### config.mk
export PLATFORM = asap7
export DESIGN_NAME = seq_det_ctrl
export DESIGN_NICKNAME = d
export VERILOG_FILES = /design/src/rtl/seq_det_ctrl.sv
export SDC_FILE = /design/constraint.sdc
export NUM_CORES = 1
export LEC_CHECK = 0
export BUFFER_PORTS_ARGS = -buffer_cell BUFx2_ASAP7_75t_R
export CAP_MARGIN = 20
export CORE_ASPECT_RATIO = 1.75
export CORE_MARGIN = 1.5
export CORE_UTILIZATION = 47
export CORNER = TC
export CTS_CLUSTER_SIZE = 8
export DETAILED_ROUTE_END_ITERATION = 16
export PLACE_DENSITY = 0.76
export RECOVER_POWER = 25
export SYNTH_ARGS = -nofsm -noshare
export SYNTH_HDL_FRONTEND = slang
export SYNTH_SLANG_ARGS = --single-unit
export TNS_END_PERCENT = 1
### constraint.sdc
# times in ps, capacitances in fF
create_clock -name clk -period 830 [get_ports clk]
set_input_delay 41.5 -clock clk [delete_from_list [all_inputs] [get_ports clk]]
set_output_delay 41.5 -clock clk [all_outputs]
set_load 5 [all_outputs]
### src/rtl/seq_det_ctrl.sv
// seq_det_ctrl: byte-to-serial overlapping Mealy pattern detector with hit/match counting.
// Define SEQ_DET_CTRL_CARRY_EN to keep detector history across bytes (stream mode).
module seq_det_ctrl #(
  parameter int DATA_W = 8,
  parameter int PAT_W = 3,
  parameter logic [PAT_W-1:0] PATTERN = 3'b101,
  parameter int CNT_W = 8
) (
  input  logic clk,
  input  logic reset,
  input  logic in_valid,
  output logic in_ready,
  input  logic [DATA_W-1:0] in_data,
  input  logic clear,
  output logic bit_out,
  output logic bit_strobe,
  output logic match,
  output logic done,
  output logic [$clog2(DATA_W+1)-1:0] done_hits,
  output logic [CNT_W-1:0] match_cnt,
  output logic busy,
  output logic [2:0] q
);
  localparam int IW = (DATA_W > 1) ? $clog2(DATA_W) : 1;
  localparam int HW = $clog2(DATA_W+1);
  localparam int LW = (PAT_W > 1) ? $clog2(PAT_W) : 1;
  localparam logic [IW-1:0] ILAST = IW'(DATA_W-1);
  localparam logic [LW-1:0] LMAX = LW'(PAT_W-1);
  typedef enum logic [2:0] {IDLE = 3'd0, SHIFT = 3'd1, DONE = 3'd2} state_t;
  state_t state, state_n;
  logic [DATA_W-1:0] data_r;
  logic [IW-1:0] idx;
  logic [HW-1:0] hits;
  logic [PAT_W-2:0] hist;
  logic [LW-1:0] hlen;
  logic [PAT_W-1:0] win;
  logic load;
  assign in_ready = state == IDLE;
  assign busy = state != IDLE;
  assign done = state == DONE;
  assign bit_strobe = state == SHIFT;
  assign q = state;
  assign load = in_ready && in_valid;
  assign bit_out = bit_strobe && data_r[idx];
  assign win = {hist, bit_out};
  assign match = bit_strobe && !clear && hlen == LMAX && win == PATTERN;
  assign done_hits = done ? hits : '0;
  always_comb begin
    state_n = state;
    case (state)
      IDLE: state_n = in_valid ? SHIFT : IDLE;
      SHIFT: state_n = idx == '0 ? DONE : SHIFT;
      default: state_n = IDLE;
    endcase
  end
  always_ff @(posedge clk) begin
    if (!reset) begin
      state <= IDLE;
      data_r <= '0;
      idx <= '0;
      hits <= '0;
      hist <= '0;
      hlen <= '0;
      match_cnt <= '0;
    end else begin
      state <= state_n;
      if (load) begin
        data_r <= in_data;
        idx <= ILAST;
        hits <= '0;
`ifndef SEQ_DET_CTRL_CARRY_EN
        hist <= '0;
        hlen <= '0;
`endif
      end
      if (bit_strobe) begin
        idx <= idx - 1'b1;
        hist <= win[PAT_W-2:0];
        if (hlen != LMAX) hlen <= hlen + 1'b1;
        if (match) begin
          hits <= hits + 1'b1;
          if (~&match_cnt) match_cnt <= match_cnt + 1'b1;
        end
      end
      // clear wins over the shift so the current bit never enters history
      if (clear) begin
        hist <= '0;
        hlen <= '0;
        match_cnt <= '0;
      end
    end
  end
endmodule
# Word level (Yosys, flattened, before mapping)
# Index checks and enable logic that the tools add are counted.
[word_totals] regBits=30 latchBits=0 mem_bits_rw=0 mem_bits_ro=0 inputBits=12 output_inout_bits=21 wordCells=48 n_memories=0
[op_classes] add_sub_neg=4 mul=0 n_div=0 magnitude_cmp=1 n_eq_ne=5 shift=0 n_mux=16 bitwise=2 reduce_logical=13
[op_table] op="2-to-1 mux 4 bit" n=4
[op_table] op="2-to-1 mux 2 bit" n=6
[op_table] op="adder 8 x 1 -> 8 bit (second input constant)" n=1
[op_table] op="AND reduction 8 bit" n=1
[op_table] op="zero test 3 bit" n=2
[op_table] op="2-to-1 mux 3 bit" n=2
[op_table] op="logical AND 1 bit" n=5
[op_table] op="adder 4 x 1 -> 4 bit (second input constant)" n=1
[op_table] op="less-than comparator 3 x 4 -> 1 bit (second input constant)" n=1
[op_table] op="one-hot mux 2 bit (2 select lines)" n=1
[op_table] op="binary-select mux 1 bit (select 3 bit)" n=1
[op_table] op="== test 3 x 1 -> 1 bit (second input constant)" n=1
[op_table] op="== test 3 x 2 -> 1 bit (second input constant)" n=1
[op_table] op="== test 3 bit (second input constant)" n=1
[op_table] op="AND reduction 3 bit" n=1
[op_table] op="nonzero test 3 bit" n=1
[op_table] op="subtractor 3 x 1 -> 3 bit (second input constant)" n=1
[op_table] op="adder 2 x 1 -> 2 bit (second input constant)" n=1
[op_table] op="== test 2 bit (second input constant)" n=1
[op_table] op="2-to-1 mux 1 bit" n=2
[op_table] op="inequality test 2 bit (second input constant)" n=1
[op_table] op="inverter 1 bit" n=2
[op_table] op="nonzero test 2 bit" n=1
[op_table] op="OR reduction 2 bit" n=1
[op_table] op="zero test 1 bit" n=1

# Longest topological paths before layout
# Gate-level depths: netlist of the first run.
[depth] word_depth=7 ltp_mapped=9 ltp_nobuf=7

# Worst setup path before layout of the first run
# OpenSTA, ideal clock, no wires.
[synth_path] path_type="register to register" start="register idx[0]" end="register hits[2]" setup_time_ps=17.0 arrival_ps=275.7 required_time_ps=813.0 path_slack_ps=537.3 path_stages_with_launch=10 path_buffers=2 period_less_slack_ps=292.7 cell_sequence="DFFHQNx1 -> BUFx12f -> NAND2x2 -> OA21x2 -> AOI211x1 -> OR3x1 -> BUFx6f -> INVx6 -> AND4x1 -> AO21x2"
[synth_between] elab_chain_cells=7
[synth_lines] item="start, declared" line_no="32" source="logic [IW-1:0] idx;"
[synth_lines] item="start signal, assigned" line_no="77" source="idx <= idx - 1'b1;"
[synth_lines] item="binary-select mux 1 bit (select 3 bit)" line_no="44" source="assign bit_out = bit_strobe && data_r[idx];"
[synth_lines] item="2-to-1 mux 1 bit (not written as such)" line_no="44"
[synth_lines] item="logical AND 1 bit" line_no="44"
[synth_lines] item="== test 3 bit" line_no="46" source="assign match = bit_strobe && !clear && hlen == LMAX && win == PATTERN;"
[synth_lines] item="logical AND 1 bit" line_no="46"
[synth_lines] item="named net match" line_no="17" source="output logic match,"
[synth_lines] item="2-to-1 mux 4 bit" line_no="80" source="if (match) begin"
[synth_lines] item="2-to-1 mux 4 bit" line_no="76" source="if (bit_strobe) begin"
[synth_lines] item="end signal, assigned" line_no="81" source="hits <= hits + 1'b1;"
[synth_lines] item="end, declared" line_no="33" source="logic [HW-1:0] hits;"
# The timed path passes the listed nets, and every way through them passes these cells. The select of a mux whose other input is x is not followed.
# A chain may end at the register's enable or synchronous reset.

# Worst setup path in the final report of the first run
[layout_path] start="register idx[0]" end="output port match"
[layout_between] elab_chain_cells=5
[layout_lines] item="binary-select mux 1 bit (select 3 bit)" line_no="44"
[layout_lines] item="2-to-1 mux 1 bit (not written as such)" line_no="44"
[layout_lines] item="logical AND 1 bit" line_no="44"
[layout_lines] item="== test 3 bit" line_no="46"
[layout_lines] item="logical AND 1 bit" line_no="46"
[layout_lines] item="end, declared" line_no="17"
# No other way between the ends. The select of a mux whose other input is x is not followed.

==> results of run 1 <==
==> synthesized netlist by cell type, drive strengths merged <==
cell / n
INV: 30
DFFHQN: 29
AND3: 18
OA211: 14
NAND2: 13
OA21: 13
AO21: 10
BUF: 10
AND2: 9
OR3: 9
OR4: 7
OAI21: 4
NOR2: 3
OR2: 3
AOI211: 2
NOR3: 2
AND4: 1
AO31: 1
AOI21: 1
OAI22: 1
TIELO: 1
XNOR2: 1
==> sequential cells by signal, indices dropped and copies added, names as in the netlist <==
signal	count
data_r	8
hist	2
hits	4
hlen	2
idx	3
match_cnt	8
q	2
==> kinds of logic (layout without fill, tap and decap cells) <==
kind of cell / Yosys count / after routing / share of synthesized area
other cells: 1 / 1 / 0.00196
simple gates: 65 / 65 / 0.272
xor+xnor: 1 / 1 / 0.00718
compound gates: 46 / 46 / 0.231
buf+inv: 40 / 69 / 0.109
flops: 29 / 29 / 0.379
==> cell type report <==
class                      instances  area, um^2
timing repair buffer              31        2.26
tie                                1      0.0437
fill                             259        19.9
inverter                          30        1.39
clock buffer                       8       0.846
multi-input combinational        112        11.4
sequential                        29        8.46
tap                               66        1.92
==> metrics by stage <==
stage	area (um^2)	util	power, uW
floorplan	22.3	-	68.5
global placement	25.5	0.552	70.2
detailed placement	25.5	0.552	70.3
CTS	26.3	0.570	100
global route	26.3	0.570	103
finish	26.3	0.570	99.9
==> power groups by stage <==
stage	Combinational, uW	Clock [uW]	Sequential [uW]
finish	21.0	31.5	47.3
global route	22.2	32.9	47.5
CTS	21.2	31.8	47.3
detailed placement	21.1	0	49.1
global placement	21.1	0	49.1
floorplan	20.5	0	48.0
==> routing by layer <==
layer	GRT usage	share of wire	routed length [um]	up-vias
M7	0	0	0	-
M3	0.109	0.51	209	62
M6	0	0	0	0
M5	0.0172	0.034	14	0
M4	0.0281	0.093	38	15
M1	-	-	-	668
M2	0.0905	0.36	145	831
==> cells in the final DEF, fill, tap and decap left out, types with 3 or more instances in the layout <==
cell,instances
OA211x2,14
OR2x2,3
BUFx2,37
OAI21x1,4
AND3x1,17
DFFHQNx1,29
OR3x1,9
AO21x1,9
AND2x2,9
OR4x1,7
NAND2x1,12
INVx1,29
OA21x2,13
==> path summary, 6_finish.rpt <==
kind,cells after the start,endpoint,startpoint
min reg2reg,1,match_cnt[7],match_cnt[7]
max,6,match,idx[0]
max reg2reg,7,hits[2],idx[0]
min,2,data_r[2],in_data[2]
==> results.toml, run 1 <==
[floorplanning]
die_w_um = 8.21
die_h_um = 12.1
ios = 33
core_um2 = 46.2
die_area_um2 = 99.5
std_cell_rows = 33
floorplan.initialDensity = 0.484

[power]
clkPwrFrac = 0.316
power_density_mw_per_mm2 = 3790
p_int_uw = 70.4
seqPwrFrac = 0.474
worst_ir_drop_vdd_uv = 1610
pwr-share-comb = 0.210
switching_share = 0.295
switching_power_uw = 29.5
cellLeakagePower_uw = 0.0232

[placed_design]
portBuffers = 31
dpl_worst_slack_ps = 501
dp_hpwl_um = 318
dp_cells = 269
routabilityCongestion = 0.517

[route]
first_pass_iters = 4
viasPerCell = 5.69
drc_errors = 0
totalWireLength_um = 407
drt_iter0_markers = 50
vias = 1576
ant_nets = 0
wl_per_cell_um = 1.47

[sta]
fmax_ghz = 2.59
relSlewSlack = 0.491
rsz0062_at_grt = "no"
layout_worst_path_cycle_share = 0.465
hold_viol = 0
finalMaxSlewViolations = 0
tightest_slew_ps = 163
setup_tns_ps = 0
setup_viol = 0
whs_ps = 20.5
period_needed_ps = 386
finClkSkew_ps = 4.52
setup_slack_ps = 444

[min_path]
worstHoldPathType = "primary input to flip-flop"

[synth]
ys_seq_area_frac = 0.379
synth_seq_cells = 29
synth_top_area_share = 0.379
syn_area_um2 = 22.3
yosysTopAreaCell = "DFFHQNx1"
syn-instance-count = 182
ys_types = 31
syn_nets = 194
synth_warnings = 1
synthTopCellsByArea = "DFFHQNx1, OA211x2, AND3x1, OA21x2, INVx1"
syn_area_per_cell_um2 = 0.123

[clock_tree]
hold_buffers = 0
clockBufferDepth = 2
cts.clk_slew.worst_paths_ps = 27
cts_resized = 0
cts_root_buf = "BUFx2"
cts_sinks = 29
clkLatencyLatePin_ps = 50
tritoncts = "built"
postCtsSetupRepairBufs = 0
cts_max_level = 2
numCtsBuffers = 5

[worst_setup_path]
slowest_stage = "DFFHQNx1"
worst_path_largest_cell_delay_ps = 95
path_buf_inv = 2
crit_type = "flip-flop to output port"
path_cells = "NAND2x1, OA21x2, AOI211x1, OR3x1, INVx6, BUFx2"
cp.required_ps = 789
critPathTopFamily = "flip-flops"
start_kind = "flip-flop"
crit_arrival_ps = 345
cp_max_fo = 13
cp-end-kind = "output port"
r2r_slack_ps = 506

[finish]
nets = 222
drive_gt1_frac = 0.403
area_delta_synth_final_pct = 17.8
n_antenna_cell = 0
stdcell_count = 277

[global_route]
grt_max_degree = 22
grt_pass1_vias = 1537
track_usage = 0.0506
grt_pass1_wl_um = 668
grt.overflow.total = 0

[run_status]
outcome = "finished, final reports clean"

[flow_run]
max-cap-violations = 0
(Power assumes the default switching activity.)
==> inputs of run 2 (changes only) <==
Settings changed: PLACE_DENSITY 0.76 to 0.78.
Clock period 830 ps to 325 ps, I/O delays scaled along.
==> run 2 against run 1 <==
Compared with the run above: combinational power rose to 3.1 times the previous value; highest routed layer unchanged; sequential power up 150%; largest power group unchanged; sequential share of layout area down 1.9 points; critical path type unchanged.
==> results.toml, run 2 (same netlist as run 1, synthesis figures left out) <==
[route]
wl_m3_um = 216
vias = 1645
ant_nets = 0
wl_per_cell_um = 1.38
drt-m2-wl_um = 141
viasPerCell = 5.58
totalWireLength_um = 408
wl_m4_um = 34
first_pass_iters = 2
drt_iter0_markers = 45
highest_layer = "M5"
drc_errors = 0

[floorplanning]
die_w_um = 8.21
core_um2 = 46.2
ios = 33
floorplan.initialDensity = 0.484
die_area_um2 = 99.5
std_cell_rows = 33
die_h_um = 12.1

[global_route]
track_usage = 0.0517
grt_pass1_vias = 1547
grt.overflow.total = 0
grt_max_degree = 21
grt_pass1_wl_um = 679

[worst_setup_path]
worst_path_largest_cell_delay_ps = 55
cp_max_fo = 13
start_kind = "flip-flop"
slowest_stage = "DFFHQNx1"
critPathTopFamily = "buffers and inverters"
r2r_slack_ps = 33
crit_arrival_ps = 299
path_cells = "BUFx4f, NAND2x2, OA21x2, AOI211x1, OR3x2, INVx6, BUFx2"
path_buf_inv = 3
cp.required_ps = 309
crit_type = "flip-flop to output port"
cp-end-kind = "output port"

[sta]
finClkSkew_ps = 4.30
setup_viol = 0
setup_tns_ps = 0
relSlewSlack = 0.670
tightest_slew_ps = 105
layout_worst_path_cycle_share = 0.970
finalMaxSlewViolations = 0
fmax_ghz = 3.17
period_needed_ps = 315
setup_slack_ps = 9.80
whs_ps = 0.691
hold_viol = 0

[finish]
final_common_cell = "BUFx2"
stdcell_count = 295
n_antenna_cell = 0
nets = 240
area_delta_synth_final_pct = 25.1
reg_top3 = "data_r (8), match_cnt (8), hits (4)"
drive_gt1_frac = 0.459
layout_common_cells = "BUFx2, DFFHQNx1, INVx1"

[clock_tree]
cts_root_buf = "BUFx2"
cts_max_level = 2
cts.clk_slew.worst_paths_ps = 29
cts_sinks = 29
tritoncts = "built"
clkLatencyLatePin_ps = 50
numCtsBuffers = 5
clockBufferDepth = 2

[placed_design]
dp_hpwl_um = 317
portBuffers = 31
dp_cells = 272
routabilityCongestion = 0.534
dpl_worst_slack_ps = 24.8

[min_path]
worstHoldPathType = "primary input to flip-flop"

[flow_run]
max-cap-violations = 0

[power]
p_total_uw = 264
cellLeakagePower_uw = 0.0256
worst_ir_drop_vdd_uv = 5500
power_density_mw_per_mm2 = 9460

[run_status]
outcome = "finished, final reports clean"
## run 2: cell count changes in the layout (fill, tap and decap cells not counted), sizes merged
cell,change
BUF,+18
## run 2: worst paths after layout
kind / from / end / depth (start not counted)
hold reg to reg: match_cnt[7] / match_cnt[7] / 1
setup reg to reg: idx[0] / match_cnt[6] / 8
hold / removal: clear / match_cnt[7] / 4
setup / recovery: idx[0] / match / 7
## run 2: area by class of cell
cell class              count  area (um^2)
multi-input cells         112         11.5
tie cells                   1       0.0437
repair buffers             49         3.75
clock buffers               8        0.846
inverters                  30         1.41
fillers                   257         18.3
well taps                  66         1.92
flip-flops and latches     29         8.46
## run 2: power breakdown
part / leakage (uW) / internal [uW] / switching [uW]
logic: 0.0181 / 29.4 / 36.0
registers: 0.00645 / 113 / 5.07
clock network: 0.00102 / 44.2 / 36.2
total: 0.0256 / 187 / 77.3
## run 2: worst min-delay path, stage by stage
cell,delay (ps)
BUFx2,15
INVx1,9
NAND2x1,16
AOI21x1,10
## run 2: per-stage QoR
step                instance area [um^2]  utilization
finish                              27.9        0.605
global route                        27.9        0.605
CTS                                 27.3        0.592
detailed placement                  25.8        0.558
global placement                    25.8        0.558
floorplan                           22.3            -
## run 2: timing repair
action                                 in CTS  in global routing
endpoints found under the hold margin       8                  0
hold buffers                                8                  0
resized for setup                           2                  1
setup endpoints to repair                   2                  2
cloned                                      0                  0
setup buffers                               1                  6
pin swaps                                   2                  3
## run 2: per-layer routing
| layer | up-vias | track usage |
|---|---|---|
| M7 | - | 0 |
| M6 | 0 | 0 |
| M5 | 0 | 0.0213 |
| M4 | 19 | 0.0231 |
| M3 | 72 | 0.108 |
| M2 | 850 | 0.0991 |
| M1 | 704 | - |
==> inputs of run 3 (changes only) <==
Settings changed: SETUP_SLACK_MARGIN set to 20.0.
==> run 3 against run 2 <==
Compared with the run above: sequential share of layout area fell by 0.27 points; non-clock buffer count is 2 higher; hold slack got worse by 0.38 ps; wire length grew 0.98%; largest power group unchanged; global-route usage about the same; via count unchanged.
==> results.toml, run 3 (same netlist as run 1, synthesis figures left out) <==
[run_status]
outcome = "finished, final reports clean"

[sta]
layout_worst_path_cycle_share = 0.930
finClkSkew_ps = 4.12
period_needed_ps = 302
rsz0062_at_grt = "yes"
relSlewSlack = 0.673
tightest_slew_ps = 105
hold_viol = 0
setup_viol = 0
fmax_ghz = 3.31
finalMaxSlewViolations = 0
setup_tns_ps = 0

[finish]
layout_common_cells = "BUFx2, DFFHQNx1, INVx1"
area_delta_synth_final_pct = 26.2
drive_gt1_frac = 0.468
nets = 242
n_antenna_cell = 0
final_util = 0.610
final_common_cell = "BUFx2"
reg_top3 = "data_r (8), match_cnt (8), hits (4)"

[route]
first_pass_iters = 2
drt_iter0_markers = 61
totalWireLength_um = 412
wl_per_cell_um = 1.39
drc_errors = 0
viasPerCell = 5.54
ant_nets = 0
vias = 1645

[worst_setup_path]
worst_path_largest_cell_delay_ps = 78
path_cells = "OR3x1, OR2x2, OR3x2, INVx6, BUFx6f"
slowest_stage = "DFFHQNx1"
cp-end-kind = "output port"
crit_arrival_ps = 286
cp.required_ps = 309
crit_type = "flip-flop to output port"
cp_max_fo = 8
start_kind = "flip-flop"

[clock_tree]
numCtsBuffers = 5
cts.clk_slew.worst_paths_ps = 28
clkLatencyLatePin_ps = 50
cts_root_buf = "BUFx2"
clockBufferDepth = 2
cts_sinks = 29
tritoncts = "built"
cts_max_level = 2

[power]
p_total_uw = 266
power_density_mw_per_mm2 = 9440
cellLeakagePower_uw = 0.0261
worst_ir_drop_vdd_uv = 5270

[floorplanning]
die_w_um = 8.21
ios = 33
core_um2 = 46.2
die_h_um = 12.1
die_area_um2 = 99.5
std_cell_rows = 33
floorplan.initialDensity = 0.484

[global_route]
grt_max_degree = 21
track_usage = 0.0522
grt_pass1_vias = 1564
grt.overflow.total = 0
grt_pass1_wl_um = 685

[placed_design]
dp_hpwl_um = 317
portBuffers = 31
routabilityCongestion = 0.534

[flow_run]
max-cap-violations = 0

[min_path]
worstHoldPathType = "primary input to flip-flop"
==> run 3: timing repair <==
action / 4_1_cts / 5_1_grt
setup buffers: 4 / 4
gates cloned: 0 / 1
pin swaps: 2 / 2
hold buffers: 8 / 0
endpoints found under the hold margin: 8 / 0
resized for setup: 5 / 4
setup endpoints to repair: 2 / 3
==> run 3: routing by layer <==
metal,global-route usage,up-vias,wire (um)
M4,0.0231,21,34
M1,-,708,-
M5,0.0213,0,15
M3,0.109,66,221
M2,0.0995,850,140
M6,0,0,0
M7,0,-,0
==> run 3: through the flow <==
step	cells	hold WS, ps	cell area (um^2)	setup WS, ps
CTS	292	0.741	27.6	12.7
global placement	272	51.9	25.8	27.2
floorplan	182	35.7	22.3	32.3
finish	297	0.308	28.2	22.7
detailed placement	272	52.2	25.8	24.8
global route	297	1.60	28.2	11.0
==> run 3: final cells by class <==
| type | instances | area [um^2] |
|---|---|---|
| flip-flops and latches | 29 | 8.46 |
| fillers | 255 | 18.0 |
| repair buffers | 51 | 4.02 |
| multi-input cells | 112 | 11.5 |
| inverters | 30 | 1.41 |
| well taps | 66 | 1.92 |
| clock buffers | 8 | 0.846 |
| tie cells | 1 | 0.0437 |
==> run 3: power breakdown <==
group / leakage, uW / internal [uW] / switching, uW
clock: 0.00102 / 44.2 / 36.4
sequential: 0.00645 / 113 / 5.75
combinational: 0.0186 / 30.4 / 36.0
==> run 3: worst paths after layout <==
path / startpoint / endpoint / slack, ps / cells past startpoint
max: q[0] / match / 23 / 5
min: clear / match_cnt[7] / 0.3 / 4
max reg2reg: idx[0] / match_cnt[1] / 34 / 9
min reg2reg: match_cnt[7] / match_cnt[7] / 58 / 1
==> run 3: critical path: cells and delay by family (launching register included) <==
kind | cells | cell delay [ps]
and+or+nand+nor | 3 | 124
DFF | 1 | 78
buffers and inverters | 2 | 33
